--- config.mk ---
export PLATFORM = asap7
export DESIGN_NAME = ioexp_buf
export DESIGN_NICKNAME = d
export VERILOG_FILES = /design/src/rtl/ioexp_pkg.sv /design/src/rtl/ioexp_fifo.sv /design/src/rtl/ioexp_buf.sv
export SDC_FILE = /design/constraint.sdc
export NUM_CORES = 1
export LEC_CHECK = 0
export ABC_CLOCK_PERIOD_IN_PS = 220
export BUFFER_PORTS_ARGS = -buffer_cell BUFx2_ASAP7_75t_R
export CAP_MARGIN = 0
export CORE_MARGIN = 1.2
export CORE_UTILIZATION = 55
export CORNER = BC
export DETAILED_ROUTE_END_ITERATION = 8
export PLACE_DENSITY = 0.77
export SLEW_MARGIN = 15
export SYNTH_ARGS = -nofsm -noshare
export SYNTH_HDL_FRONTEND = slang
export SYNTH_SLANG_ARGS = --single-unit
--- constraint.sdc ---
# times in ps, capacitances in fF
create_clock -name clk -period 220 [get_ports clk]
set_clock_uncertainty 10 [all_clocks]
set_input_delay 22 -clock clk [delete_from_list [all_inputs] [get_ports clk]]
set_output_delay 22 -clock clk [all_outputs]
set_load 5 [all_outputs]
--- src/rtl/ioexp_pkg.sv ---
// Shared types and constants for the 8243-style I/O expander.
// Latency: none (declarations only).
// Backpressure: none (declarations only).
package ioexp_pkg;

  // Two-bit opcode carried in P2[3:2] on the PROG falling edge.
  typedef enum logic [1:0] {
    CMD_READ  = 2'b00,
    CMD_WRITE = 2'b01,
    CMD_OR    = 2'b10,
    CMD_AND   = 2'b11
  } cmd_e;

  // Port selector carried in P2[1:0]; the physical port number is addr+4.
  localparam logic [1:0] PORT4 = 2'd0;
  localparam logic [1:0] PORT5 = 2'd1;
  localparam logic [1:0] PORT6 = 2'd2;
  localparam logic [1:0] PORT7 = 2'd3;

  // P7 bits whose falling edge acknowledges a TX byte / strobes an RX byte.
  localparam int P7_TX_ACK = 1;
  localparam int P7_RX_STB = 2;

  // Result of a meter write-class op on the P7 control register.
  function automatic logic [3:0] p7_apply(input cmd_e cmd, input logic [3:0] cur,
                                          input logic [3:0] dat);
    logic [3:0] res;
    res = cur;
    case (cmd)
      CMD_WRITE: res = dat;
      CMD_OR:    res = cur | dat;
      CMD_AND:   res = cur & dat;
      default:   res = cur;
    endcase
    return res;
  endfunction

endpackage

--- src/rtl/ioexp_fifo.sv ---
// Generic synchronous FIFO with head-of-queue visibility and occupancy count.
// Latency: a pushed word is visible at head_dat one clock after the push.
// Backpressure: push ignored while full, pop ignored while empty; both in one cycle is legal.
module ioexp_fifo #(
  parameter int WIDTH = 8,
  parameter int DEPTH = 8
) (
  input  logic                           clk,
  input  logic                           nrst,
  input  logic                           push,
  input  logic [WIDTH-1:0]               push_dat,
  input  logic                           pop,
  output logic [WIDTH-1:0]               head_dat,
  output logic                           full,
  output logic                           empty,
  output logic [$clog2(DEPTH+1)-1:0]     level
);

  localparam int AW = $clog2(DEPTH);
  localparam int LW = $clog2(DEPTH+1);

  logic [AW:0]      wr_ptr;
  logic [AW:0]      rd_ptr;
  logic [WIDTH-1:0] mem [DEPTH];
  logic             do_push;
  logic             do_pop;

  // Pointers carry one extra MSB so full and empty are distinguishable.
  assign empty    = (wr_ptr == rd_ptr);
  assign full     = (wr_ptr[AW] != rd_ptr[AW]) && (wr_ptr[AW-1:0] == rd_ptr[AW-1:0]);
  assign level    = LW'(wr_ptr - rd_ptr);
  assign do_push  = push & ~full;
  assign do_pop   = pop & ~empty;
  assign head_dat = mem[rd_ptr[AW-1:0]];

  // Pointer advance; wraps naturally modulo 2*DEPTH.
  always_ff @(posedge clk or negedge nrst) begin
    if (!nrst) begin
      wr_ptr <= '0;
      rd_ptr <= '0;
    end else begin
      if (do_push) wr_ptr <= wr_ptr + 1'b1;
      if (do_pop)  rd_ptr <= rd_ptr + 1'b1;
    end
  end

  // Storage write; contents need no reset because empty masks them.
  always_ff @(posedge clk) begin
    if (do_push) mem[wr_ptr[AW-1:0]] <= push_dat;
  end

endmodule

--- src/rtl/ioexp_buf.sv ---
// 8243-style I/O expander bridging the meter PROG/P2 bus to UART byte FIFOs.
// Latency: read data/oe SYNC_STAGES+1 clks after PROG falls; writes land SYNC_STAGES+1 clks after PROG rises.
// Backpressure: tx_ready drops when TX FIFO full; RX bytes pushed into a full FIFO are dropped and flagged.
module ioexp_buf
  import ioexp_pkg::*;
#(
  parameter int TX_DEPTH    = 8,
  parameter int RX_DEPTH    = 8,
  parameter int SYNC_STAGES = 2
) (
  input  logic                              clk,
  input  logic                              nrst,
  input  logic [3:0]                        p2i,
  output logic [3:0]                        p2o,
  input  logic                              prog_n,
  output logic                              p2_oe,
  input  logic [7:0]                        tx_data,
  input  logic                              tx_valid,
  output logic                              tx_ready,
  output logic [7:0]                        rx_data,
  output logic                              rx_valid,
  input  logic                              rx_ready,
  output logic                              rx_overflow,
  input  logic                              ovf_clr,
  output logic [$clog2(TX_DEPTH+1)-1:0]     tx_level,
  output logic [$clog2(RX_DEPTH+1)-1:0]     rx_level
);

  logic [SYNC_STAGES-1:0] prog_sync;
  logic [3:0]             p2i_sync [SYNC_STAGES];
  logic [SYNC_STAGES-1:0] smp_vld;
  logic                   prog_n_s;
  logic [3:0]             p2i_s;
  logic                   prog_q;
  logic [3:0]             p2i_q;
  logic                   armed;
  logic                   fall;
  logic                   rise;

  cmd_e                   cmd;
  logic [1:0]             addr;
  logic                   rd_phase;
  logic [3:0]             p7;
  logic [3:0]             stage_lo;
  logic [3:0]             stage_hi;
  logic [3:0]             p7_nxt;
  logic [3:0]             lo_nxt;
  logic [3:0]             hi_nxt;
  logic                   tx_pop;
  logic                   rx_push;

  logic [7:0]             tx_head;
  logic                   tx_full;
  logic                   tx_empty;
  logic                   rx_full;
  logic                   rx_empty;

  // Synchronisers for PROG and P2; smp_vld marks when the last stage holds a real pin sample
  // rather than its reset value, so a PROG held low through reset never looks like a fall.
  always_ff @(posedge clk or negedge nrst) begin
    if (!nrst) begin
      prog_sync <= '1;
      smp_vld   <= '0;
      for (int i = 0; i < SYNC_STAGES; i++) p2i_sync[i] <= 4'hF;
    end else begin
      prog_sync   <= {prog_sync[SYNC_STAGES-2:0], prog_n};
      smp_vld     <= {smp_vld[SYNC_STAGES-2:0], 1'b1};
      p2i_sync[0] <= p2i;
      for (int i = 1; i < SYNC_STAGES; i++) p2i_sync[i] <= p2i_sync[i-1];
    end
  end

  assign prog_n_s = prog_sync[SYNC_STAGES-1];
  assign p2i_s    = p2i_sync[SYNC_STAGES-1];

  // One-cycle history for edge detection and arming once PROG is genuinely seen high.
  always_ff @(posedge clk or negedge nrst) begin
    if (!nrst) begin
      prog_q <= 1'b1;
      p2i_q  <= 4'hF;
      armed  <= 1'b0;
    end else begin
      prog_q <= prog_n_s;
      p2i_q  <= p2i_s;
      if (smp_vld[SYNC_STAGES-1] && prog_n_s) armed <= 1'b1;
    end
  end

  // p2i_q is the sample from the last cycle before the edge, i.e. the settled nibble.
  assign fall = armed &  prog_q & ~prog_n_s;
  assign rise = armed & ~prog_q &  prog_n_s;

  // Latch the command/port on PROG fall and track whether the meter is reading.
  always_ff @(posedge clk or negedge nrst) begin
    if (!nrst) begin
      cmd      <= CMD_READ;
      addr     <= PORT4;
      rd_phase <= 1'b0;
    end else if (fall) begin
      cmd      <= cmd_e'(p2i_q[3:2]);
      addr     <= p2i_q[1:0];
      rd_phase <= (cmd_e'(p2i_q[3:2]) == CMD_READ);
    end else if (rise) begin
      rd_phase <= 1'b0;
    end
  end

  // Execute the latched op against the data nibble on PROG rise; OR/AND only affect P7.
  always_comb begin
    p7_nxt = p7;
    lo_nxt = stage_lo;
    hi_nxt = stage_hi;
    if (rise) begin
      if (addr == PORT7) begin
        p7_nxt = p7_apply(cmd, p7, p2i_q);
      end else if (cmd == CMD_WRITE) begin
        if (addr == PORT4) lo_nxt = p2i_q;
        if (addr == PORT5) hi_nxt = p2i_q;
      end
    end
  end

  assign tx_pop  = p7[P7_TX_ACK] & ~p7_nxt[P7_TX_ACK];
  assign rx_push = p7[P7_RX_STB] & ~p7_nxt[P7_RX_STB];

  // Port registers written by meter ops.
  always_ff @(posedge clk or negedge nrst) begin
    if (!nrst) begin
      p7       <= 4'hF;
      stage_lo <= 4'h0;
      stage_hi <= 4'h0;
    end else begin
      p7       <= p7_nxt;
      stage_lo <= lo_nxt;
      stage_hi <= hi_nxt;
    end
  end

  // Sticky overflow; a new drop in the same cycle as a clear keeps the flag set.
  always_ff @(posedge clk or negedge nrst) begin
    if (!nrst)                  rx_overflow <= 1'b0;
    else if (rx_push & rx_full) rx_overflow <= 1'b1;
    else if (ovf_clr)           rx_overflow <= 1'b0;
  end

  // Readback mux follows the latched port; P6 reports FIFO status to the meter.
  always_comb begin
    p2o = 4'h0;
    case (addr)
      PORT4:   p2o = tx_empty ? 4'h0 : tx_head[3:0];
      PORT5:   p2o = tx_empty ? 4'h0 : tx_head[7:4];
      PORT6:   p2o = {rx_full, 1'b1, 1'b0, tx_empty};
      default: p2o = p7;
    endcase
  end

  // Raw prog_n so the meter gets the bus back the instant it raises PROG.
  assign p2_oe = rd_phase & ~prog_n;

  assign tx_ready = ~tx_full;
  assign rx_valid = ~rx_empty;

  ioexp_fifo #(.WIDTH(8), .DEPTH(TX_DEPTH)) u_tx_fifo (
    .clk      (clk),
    .nrst     (nrst),
    .push     (tx_valid & ~tx_full),
    .push_dat (tx_data),
    .pop      (tx_pop),
    .head_dat (tx_head),
    .full     (tx_full),
    .empty    (tx_empty),
    .level    (tx_level)
  );

  ioexp_fifo #(.WIDTH(8), .DEPTH(RX_DEPTH)) u_rx_fifo (
    .clk      (clk),
    .nrst     (nrst),
    .push     (rx_push),
    .push_dat ({stage_hi, stage_lo}),
    .pop      (rx_ready & ~rx_empty),
    .head_dat (rx_data),
    .full     (rx_full),
    .empty    (rx_empty),
    .level    (rx_level)
  );

endmodule

==> results of run 1 <==
[power breakdown]
| group | switching, mW | internal (mW) | leakage, nW |
|---|---|---|---|
| clock | 0.511 | 0.636 | 5.30 |
| sequential | 0.390 | 1.71 | 23.7 |
| combinational | 1.20 | 1.51 | 78.7 |
| total | 2.10 | 3.85 | 108 |
[per-stage QoR]
step           total power, mW  cells
2_1_floorplan             3.91    985
3_3_place_gp              4.27   1153
3_5_place_dp              4.29   1153
4_1_cts                   5.75   1277
5_1_grt                   6.09   1286
6_report                  5.95   1286
[layout make-up]
type                       count  area, µm²
clock buffer                  23       4.74
clock inverter                 9       1.81
fill                        1017       65.4
inverter                      92       4.16
multi-input combinational    594       63.7
sequential                   180       57.0
tap                          110       3.21
tie                           53       2.32
timing repair buffer         225       22.9
[worst max-delay path, cell delays in order, from the launching register on]
cell	delay, ps
DFFASRHQNx1	43
BUFx3	18
XNOR2x1	20
INVx3	6
OR4x1	26
AND3x2	20
AO33x2	29
AO21x2	20
BUFx6f	14
[worst paths after layout]
check	start	end	slack (ps)	cells after the start
max	u_tx_fifo.rd_ptr[0]	p2o[0]	-76	8
min	p2i[0]	p2i_sync[4]	6	6
max reg2reg	u_tx_fifo.rd_ptr[0]	u_tx_fifo.mem[0][3]	-56	14
min reg2reg	smp_vld[0]	smp_vld[1]	19	1
min in group asynchronous	nrst	u_tx_fifo.rd_ptr[1]	13	6
max in group asynchronous	nrst	prog_q	121	7
[Yosys cell counts (2+ instances only)]
| cell | n | area [µm²] |
|---|---|---|
| DFFHQNx1 | 128 | 37.3 |
| INVx1 | 91 | 3.98 |
| NAND2x1 | 80 | 7.00 |
| AND2x2 | 75 | 6.56 |
| AOI21x1 | 74 | 8.63 |
| AO21x1 | 67 | 5.86 |
| NOR2x1 | 54 | 4.72 |
| DFFASRHQNx1 | 52 | 19.7 |
| OA211x2 | 49 | 5.72 |
| BUFx2 | 45 | 3.28 |
| OA21x2 | 35 | 3.57 |
| OR3x1 | 27 | 2.36 |
| AND3x1 | 22 | 1.92 |
| OR4x1 | 19 | 1.94 |
| XNOR2x2 | 19 | 3.05 |
| AND4x1 | 13 | 1.33 |
| BUFx3 | 10 | 0.875 |
| BUFx6f | 10 | 1.46 |
| OAI21x1 | 10 | 1.17 |
| OR2x2 | 9 | 0.787 |
| XOR2x2 | 9 | 1.44 |
| AO21x2 | 8 | 0.816 |
| AND5x2 | 4 | 1.17 |
| FAx1 | 4 | 0.816 |
| AO22x1 | 3 | 0.394 |
| AO33x2 | 3 | 0.437 |
| AO32x1 | 2 | 0.233 |
| BUFx4f | 2 | 0.233 |
| OR5x1 | 2 | 0.233 |
[metal layers]
layer,vias up,global-route usage,wire [µm]
M7,-,0,0
M6,0,0,0
M5,2,0.0210,39
M4,45,0.0182,214
M3,489,0.217,1400
M2,4883,0.237,975
M1,3501,-,-
[cell usage in the layout (no fill, tap or decap), types with 7 or more instances in the layout]
| cell type | count |
|---|---|
| OR2x2 | 9 |
| AND4x1 | 12 |
| NOR2x2 | 34 |
| AO21x2 | 9 |
| XOR2x2 | 9 |
| OR4x1 | 11 |
| OA21x2 | 35 |
| AO21x1 | 66 |
| TIEHIx1 | 53 |
| BUFx12f | 11 |
| DFFHQNx1 | 128 |
| OA211x2 | 49 |
| OAI21x1 | 10 |
| BUFx10 | 16 |
| INVx1 | 89 |
| AND2x2 | 73 |
| NAND2x1 | 77 |
| AOI21x1 | 74 |
| BUFx6f | 43 |
| BUFx3 | 73 |
| AND3x2 | 7 |
| XNOR2x2 | 19 |
| AND3x1 | 15 |
| BUFx2 | 95 |
| DFFASRHQNx1 | 52 |
| NOR2x1 | 20 |
| OR4x2 | 8 |
| OR3x1 | 27 |
[what timing repair did]
action | 4_1_cts | 5_1_grt
gates cloned | 10 | 5
hold buffers | 67 | 0
endpoints found under the hold margin | 129 | 0
setup endpoints to repair | 85 | 151
setup buffers | 15 | 6
pin swaps | 34 | 20
resized for setup | 91 | 63
[kinds of logic (layout without fill, tap and decap cells)]
family                   count (synthesis)  in the layout
flip-flops                             180            180
buffers and inverters                  159            349
adder cells (fa/ha/maj)                  4              4
other                                    1             53
XOR/XNOR                                30             30
AND/OR/NAND/NOR                        307            308
AO/OA/AOI/OAI                          252            252
==> flow_summary_export.csv, run 1 <==
group,metric,value,unit
cells_and_area,area_growth,25.0,%
global_routing,grt_start_max_net_pins,24,
clock_tree,root_buffer,"BUFx4",
timing,post-route-period-util,1.34,
setup_path,cp.required,188,ps
global_routing,grt_usage,0.102,
clock_tree,h-tree-depth,4,
floorplanning,rows,55,
timing,hold_violations,0,
timing,rsz0062_at_grt,"true",
routing,firstDrtPassIters,4,
placed_design,pre_cts_slack,-16.8,ps
yosys,synthCells,933,
floorplanning,die-area,312,µm²
floorplanning,core_area,225,µm²
timing,fmax,3.38,GHz
global_routing,grt_pass1_vias,8142,
cells_and_area,diodes,0,
floorplanning,die_y,17.7,µm
clock_tree,clk_latency,63,ps
yosys,synth_compound_area_frac,0.211,
clock_tree,cts_tree,"built",
placed_design,port_buffers,41,
placed_design,dp_hpwl,1.68,mm
setup_path,crit_type,"flip-flop to output port",
yosys,synthSimpleGateAreaFrac,0.221,
routing,wl,2.63,mm
routing,drt_iter0_markers,181,
timing,setup_ws,-75.8,ps
placed_design,routabilityCongestion,0.556,
clock_tree,clock-sinks,180,
yosys,yosysWarnings,1,
global_routing,grt_pass1_wl,4.06,mm
routing,postRouteAntennaNets,0,
floorplanning,initial_core_util,0.568,
timing,worst_pin_slew,108,ps
routing,viasPerCell,6.94,
setup_path,crit_path_max_fanout,4,
yosys,async_flop_share,0.289,
yosys,synth_comb_area_leader,"simple AND/OR/NAND/NOR gates",
timing,fin_tns_setup,-3938,ps
timing,whs,5.96,ps
clock_tree,cts_made_buffers,17,
clock_tree,cts_buffer_depth,2,
yosys,yosys.area_share.adder,0.00638,
run_status,violations,"setup timing",
run_status,status,"complete, but fails checks",
routing,remaining_drc_errors,0,
yosys,syn_area_per_cell,0.137,µm²
setup_path,critical_path.startpoint_type,"flip-flop",
yosys,synth_area,128,µm²
timing,slew_viol_final,0,
floorplanning,fp.dieW,17.7,µm
routing,avgRoutedWirePerCell,2.05,µm
yosys,yosysSeqAreaShare,0.446,
yosys,synth_ff_type,"DFFHQNx1",
timing,slew_headroom,0.661,
min_path,holdCritPathClass,"primary input to flip-flop",
global_routing,gr-total-overflow,0,
placed_design,post_dp_cell_area,140,µm²
clock_tree,clkTransAtPathRegs,14,ps
job,maxCapViolCount,0,
yosys,ys_types,36,
power,cellPowerDensity,37200,nW/µm²
yosys,synth_seq_cells,180,
cells_and_area,fin_area,160,µm²
floorplanning,boundaryPins,42,
yosys,synth_xor_area_frac,0.0378,
setup_path,end_kind,"output port",
power,peakVddDrop,19.4,mV
cells_and_area,layout.nets,1185,
timing,finalSetupViolCount,90,
cells_and_area,drive_gt1_frac,0.448,
routing,via_count,8920,
power,p_leak,108,nW
setup_path,worstPathArrival,264,ps
cells_and_area,utilization,0.710,
timing,period_minus_slack,296,ps
(Power assumes the default switching activity.)
==> inputs of run 2 (changes only) <==
--- a/config.mk
+++ b/config.mk
@@ -5,14 +5,17 @@
 export SDC_FILE = /design/constraint.sdc
 export NUM_CORES = 1
 export LEC_CHECK = 0
+export ABC_AREA = 1
 export ABC_CLOCK_PERIOD_IN_PS = 220
 export BUFFER_PORTS_ARGS = -buffer_cell BUFx2_ASAP7_75t_R
 export CAP_MARGIN = 0
+export CELL_PAD_IN_SITES_DETAIL_PLACEMENT = 1
+export CELL_PAD_IN_SITES_GLOBAL_PLACEMENT = 1
 export CORE_MARGIN = 1.2
-export CORE_UTILIZATION = 55
+export CORE_UTILIZATION = 46
 export CORNER = BC
 export DETAILED_ROUTE_END_ITERATION = 8
-export PLACE_DENSITY = 0.77
+export PLACE_DENSITY_LB_ADDON = 0.1
 export SLEW_MARGIN = 15
 export SYNTH_ARGS = -nofsm -noshare
 export SYNTH_HDL_FRONTEND = slang
==> run 2 against run 1 <==
Largest power group unchanged. Clock-buffer cell count fell by 2. The flow still finishes with violations (setup timing). Largest cell class unchanged. Design area rose by 7.6%. Critical path type unchanged. Sequential power fell by 12%.
==> flow_summary_export.csv, run 2 <==
group,metric,value,unit
yosys,synthSimpleGateAreaFrac,0.204,
cells_and_area,fin_area,172,µm²
floorplanning,die-area,385,µm²
yosys,yosys.area.top_type,"DFFHQNx1",
routing,via_count,9392,
yosys,synth_comb_area_leader,"compound AO/OA/AOI/OAI gates",
timing,finalSetupViolCount,84,
yosys,syn_area_per_cell,0.137,µm²
power,cellPowerDensity,35100,nW/µm²
timing,period_minus_slack,288,ps
yosys,synth_top_area_frac,0.274,
global_routing,use_m4,0.0208,
routing,remaining_drc_errors,0,
setup_path,crit_buf_inv,4,
clock_tree,clock-sinks,180,
global_routing,grt_pass1_wl,4.67,mm
setup_path,crit_path_max_fanout,8,
yosys,async_flop_share,0.289,
power,total_power,6.03,mW
setup_path,worstPathArrival,256,ps
routing,drt_iter0_markers,221,
timing,fmax,3.47,GHz
routing,avgRoutedWirePerCell,2.11,µm
yosys,synth.area.top_cells,"DFFHQNx1 27%, DFFASRHQNx1 14%, OAI21x1 11%",
min_path,holdCritPathClass,"primary input to flip-flop",
run_status,status,"complete, but fails checks",
global_routing,grt_pass1_vias,8903,
floorplanning,rows,63,
routing,viasPerCell,6.69,
power,p_leak,109,nW
cells_and_area,final_cells,1404,
run_status,violations,"setup timing",
yosys,synth_area,136,µm²
placed_design,dp_hpwl,2.06,mm
yosys,synthTopCellsByCount,"178 x INVx1, 133 x OAI21x1, 128 x DFFHQNx1, 119 x NAND2x1, 71 x AO21x1",
timing,slew_viol_final,0,
clock_tree,cts_buffer_depth,2,
setup_path,critical_path.startpoint_type,"flip-flop",
timing,rsz0062_at_grt,"true",
placed_design,post_dp_cell_area,152,µm²
timing,post-route-period-util,1.31,
placed_design,place_inst,1259,
yosys,synth_xor_area_frac,0.0284,
routing,firstDrtPassIters,4,
setup_path,path_cells,"BUFx3 > NOR2x2 > BUFx6f > AO221x1 > INVx1 > AOI22x1 > AOI21x1 > NAND2x1 > BUFx3",
floorplanning,fp.dieW,19.6,µm
setup_path,cp.depth,9,
placed_design,pre_cts_slack,-7.32,ps
setup_path,crit_type,"flip-flop to output port",
setup_path,critPathMaxStageDelay,51,ps
setup_path,cp.required,188,ps
routing,wl,2.96,mm
cells_and_area,diodes,0,
cells_and_area,drive_gt1_frac,0.334,
global_routing,grt_start_max_net_pins,23,
cells_and_area,final_common_cell,"INVx1",
setup_path,path_delay_family,"buffers and inverters",
clock_tree,cts_tree,"built",
clock_tree,root_buffer,"BUFx4",
setup_path,slowest_stage,"DFFASRHQNx1",
power,peakVddDrop,14.6,mV
cells_and_area,final_cell_mix,"168 x INVx1, 133 x OAI21x1, 128 x DFFHQNx1",
yosys,synth_ff_type,"DFFHQNx1",
setup_path,end_kind,"output port",
yosys,yosys.area_share.adder,0.00599,
placed_design,routabilityCongestion,0.556,
yosys,synthMostInstantiatedCell,"INVx1",
timing,setup_ws,-68.2,ps
yosys,synth_seq_cells,180,
floorplanning,initial_core_util,0.467,
clock_tree,clk_latency,64,ps
yosys,yosysWarnings,1,
timing,slew_headroom,0.733,
min_path,holdPathStages,5,
timing,hold_violations,0,
timing,whs,6.64,ps
cells_and_area,area_growth,26.1,%
clock_tree,h-tree-depth,4,
job,maxCapViolCount,0,
yosys,synthCells,992,
timing,worst_pin_slew,85.3,ps
placed_design,port_buffers,41,
floorplanning,boundaryPins,42,
global_routing,grt_usage,0.0954,
setup_path,reg2reg_depth,10,
cells_and_area,layout.nets,1287,
yosys,yosysSeqAreaShare,0.418,
routing,postRouteAntennaNets,0,
timing,fin_tns_setup,-1417,ps
yosys,ys_types,40,
global_routing,grt_util_m3,0.213,
clock_tree,cts_made_buffers,17,
global_routing,gr-usage-m2,0.209,
setup_path,r2r_slack,-20,ps
setup_path,worst_path_most_repeated_cell,"BUFx3",
yosys,synth_compound_area_frac,0.252,
clock_tree,clkTransAtPathRegs,15,ps
global_routing,gr-total-overflow,0,
floorplanning,core_area,292,µm²
cells_and_area,utilization,0.589,
global_routing,top_usage_layer,"M3",
floorplanning,die_y,19.6,µm
## run 2: changes by cell type after synthesis, moves of 18 or more
| cell | change |
|---|---|
| OAI21x1 | +123 |
| INVx1 | +87 |
| OR3x1 | -27 |
| NAND3x1 | +53 |
| OR4x1 | -18 |
| AND2x2 | -66 |
| AOI21x1 | -61 |
| OA211x2 | -49 |
| AO221x1 | +24 |
| BUFx2 | -18 |
| NAND2x1 | +39 |
## run 2: kinds of logic (layout without fill, tap and decap cells)
kind of cell	after synthesis	in the layout
AO/OA/AOI/OAI	303	303
AND/OR/NAND/NOR	254	254
buffers and inverters	226	460
flip-flops	180	180
XOR/XNOR	24	24
adder cells (fa/ha/maj)	4	4
other	1	53
## run 2: where the power goes
part,switching [mW],internal [mW]
Sequential,0.164,1.68
Combinational,1.63,1.47
Clock,0.519,0.573
Total,2.32,3.72
## run 2: tightest hold or removal path, stage by stage
cell     delay [ps]
BUFx2            10
BUFx2            12
BUFx2            12
INVx1            28
OAI21x1           9
## run 2: path summary, 6_finish.rpt
check                               startpoint                   to
hold / removal                      tx_data[1]  u_tx_fifo.mem[0][1]
setup reg to reg           u_tx_fifo.rd_ptr[0]  u_tx_fifo.mem[3][6]
hold reg to reg                    p2i_sync[4]             p2i_s[0]
setup / recovery           u_tx_fifo.rd_ptr[1]               p2o[0]
max in group asynchronous                 nrst         prog_sync[0]
min in group asynchronous                 nrst          stage_lo[1]
## run 2: cell type report
cell class | count | area (µm²)
clock buffer | 21 | 4.23
timing repair buffer | 249 | 25.2
clock inverter | 11 | 2.08
fill | 2003 | 120
multi-input combinational | 585 | 69.3
inverter | 179 | 8.11
sequential | 180 | 57.0
tie | 53 | 2.32
tap | 126 | 3.67
## run 2: metal layers
metal	wire length [µm]	vias up
M1	-	3693
M2	1180	5362
M3	1600	304
M4	137	33
M5	39	0
M6	0	0
M7	0	-
## run 2: timing repair
item / CTS / global route
hold endpoints to repair: 126 / 0
gates cloned: 7 / 2
pin swaps: 25 / 16
endpoints found under the setup margin: 116 / 143
hold buffers: 60 / 0
setup buffers: 36 / 9
gates resized for setup: 98 / 26
==> inputs of run 3 (changes only) <==
--- a/config.mk
+++ b/config.mk
@@ -6,13 +6,13 @@
 export NUM_CORES = 1
 export LEC_CHECK = 0
 export ABC_AREA = 1
-export ABC_CLOCK_PERIOD_IN_PS = 220
+export ABC_CLOCK_PERIOD_IN_PS = 330
 export BUFFER_PORTS_ARGS = -buffer_cell BUFx2_ASAP7_75t_R
 export CAP_MARGIN = 0
 export CELL_PAD_IN_SITES_DETAIL_PLACEMENT = 1
 export CELL_PAD_IN_SITES_GLOBAL_PLACEMENT = 1
 export CORE_MARGIN = 1.2
-export CORE_UTILIZATION = 46
+export CORE_UTILIZATION = 50
 export CORNER = BC
 export DETAILED_ROUTE_END_ITERATION = 8
 export PLACE_DENSITY_LB_ADDON = 0.1
==> constraint.sdc (replaced) <==
# times in ps, capacitances in fF
create_clock -name clk -period 330 [get_ports clk]
set_clock_uncertainty 10 [all_clocks]
set_input_delay 33 -clock clk [delete_from_list [all_inputs] [get_ports clk]]
set_output_delay 33 -clock clk [all_outputs]
set_load 5 [all_outputs]
==> run 3 against run 2 <==
The flow now finishes without violations. Highest routed layer unchanged. Register-to-register slack improved by 79 ps. Via count shrank 6.8%. Clock power is 27% lower. First-iteration DRC count decreased by 19%. Total power fell by 40%. Combinational power is 49% lower. Global-route usage down 0.27 points. Sequential share of layout area is 4.3 points higher. Worst setup slack better by 78 ps.
==> flow_summary_export.csv, run 3 (synthesis gave the netlist of run 2 again) <==
group,metric,value,unit
setup_path,crit_path_max_fanout,4,
timing,fmax,3.12,GHz
clock_tree,clock-sinks,180,
routing,via_count,8757,
cells_and_area,diodes,0,
cells_and_area,area_growth,11.6,%
min_path,holdCritPathClass,"primary input to flip-flop",
global_routing,gr-total-overflow,0,
floorplanning,die-area,358,µm²
timing,fin_tns_setup,0,ps
timing,slew_viol_final,0,
routing,remaining_drc_errors,0,
timing,hold_violations,0,
cells_and_area,final_common_cell,"INVx1",
timing,post-route-period-util,0.971,
timing,rsz0062_at_grt,"false",
floorplanning,rows,60,
cells_and_area,final_cell_mix,"176 x INVx1, 133 x OAI21x1, 128 x DFFHQNx1",
timing,finalSetupViolCount,0,
timing,slew_headroom,0.513,
global_routing,grt_pass1_wl,4.31,mm
routing,wl,2.68,mm
clock_tree,cts_tree,"built",
setup_path,cp.required,287,ps
floorplanning,boundaryPins,42,
power,p_leak,84.3,nW
routing,drt_iter0_markers,179,
routing,postRouteAntennaNets,0,
clock_tree,clk_latency,64,ps
setup_path,worstPathArrival,277,ps
setup_path,crit_type,"flip-flop to output port",
power,peakVddDrop,7.26,mV
setup_path,critical_path.startpoint_type,"flip-flop",
setup_path,r2r_slack,59,ps
job,maxCapViolCount,0,
placed_design,port_buffers,41,
floorplanning,core_area,267,µm²
global_routing,grt_usage,0.0927,
clock_tree,root_buffer,"BUFx4",
routing,avgRoutedWirePerCell,2.15,µm
routing,viasPerCell,7.01,
timing,period_minus_slack,320,ps
placed_design,dp_hpwl,1.92,mm
cells_and_area,drive_gt1_frac,0.210,
global_routing,grt_pass1_vias,8284,
placed_design,routabilityCongestion,0.576,
clock_tree,cts_made_buffers,17,
global_routing,grt_start_max_net_pins,37,
floorplanning,die_y,18.9,µm
power,cellPowerDensity,23900,nW/µm²
clock_tree,h-tree-depth,4,
cells_and_area,layout.nets,1139,
setup_path,end_kind,"output port",
floorplanning,fp.dieW,18.9,µm
routing,firstDrtPassIters,4,
clock_tree,cts_buffer_depth,2,
floorplanning,initial_core_util,0.511,
cells_and_area,utilization,0.570,
run_status,status,"complete, no violations",
clock_tree,clkTransAtPathRegs,16,ps
timing,worst_pin_slew,156,ps
run 3: power by group:
group	internal (mW)	switching (mW)	total (mW)	leakage, nW
Combinational	0.649	0.940	1.59	52.1
Sequential	1.12	0.126	1.24	26.5
Clock	0.456	0.345	0.801	5.66
run 3: worst paths after layout:
path	startpoint	endpoint	cells past startpoint
worst max-delay path	u_tx_fifo.wr_ptr[0]	p2o[1]	7
worst min-delay path	p2i[1]	p2i_sync[5]	5
max in group asynchronous	nrst	stage_lo[2]	4
min in group asynchronous	nrst	rd_phase	3
worst max register to register	u_tx_fifo.wr_ptr[0]	u_tx_fifo.mem[2][6]	8
worst min register to register	p2i_s[2]	p2i_q[2]	1
run 3: through the flow:
step	std cells	setup WS, ps	cell area, µm²	hold WS (ps)	power [mW]
final	1249	9.63	152	4.99	3.63
after detailed placement	1180	65.4	143	21.5	2.86
after floorplan	1044	84.8	139	-2.79	2.62
after CTS	1249	2.11	152	1.62	3.66
after global routing	1249	0.532	152	2.88	3.76
after global placement	1180	66.0	143	20.8	2.85
run 3: area by class of cell:
class                      instances  area [µm²]
clock buffer                      23        5.06
tap                              120        3.50
clock inverter                     8        1.30
tie                               53        2.32
inverter                         179        7.89
multi-input combinational        585        67.1
fill                            1869         115
timing repair buffer             101        8.00
sequential                       180        57.0
run 3: routing by layer:
layer	wire, µm	global-route usage
M7	0	0
M6	0	0
M5	48	0.0192
M4	136	0.0167
M3	1400	0.198
M2	1100	0.216
run 3: what timing repair did:
action                                  4_1_cts  5_1_grt
resized for setup                             2        3
hold buffers                                 38        0
endpoints found under the hold margin        88        0
endpoints found under the setup margin        2        2
setup buffers                                 0        0
cloned                                        0        0
run 3: critical path, cell delays in order, from the launching register on:
cell and delay [ps]:
DFFASRHQNx1 57, XNOR2x2 33, AND3x4 21, NAND2x1 13, AND3x1 36, AOI21x1 14
NAND2x1 14, BUFx2 22
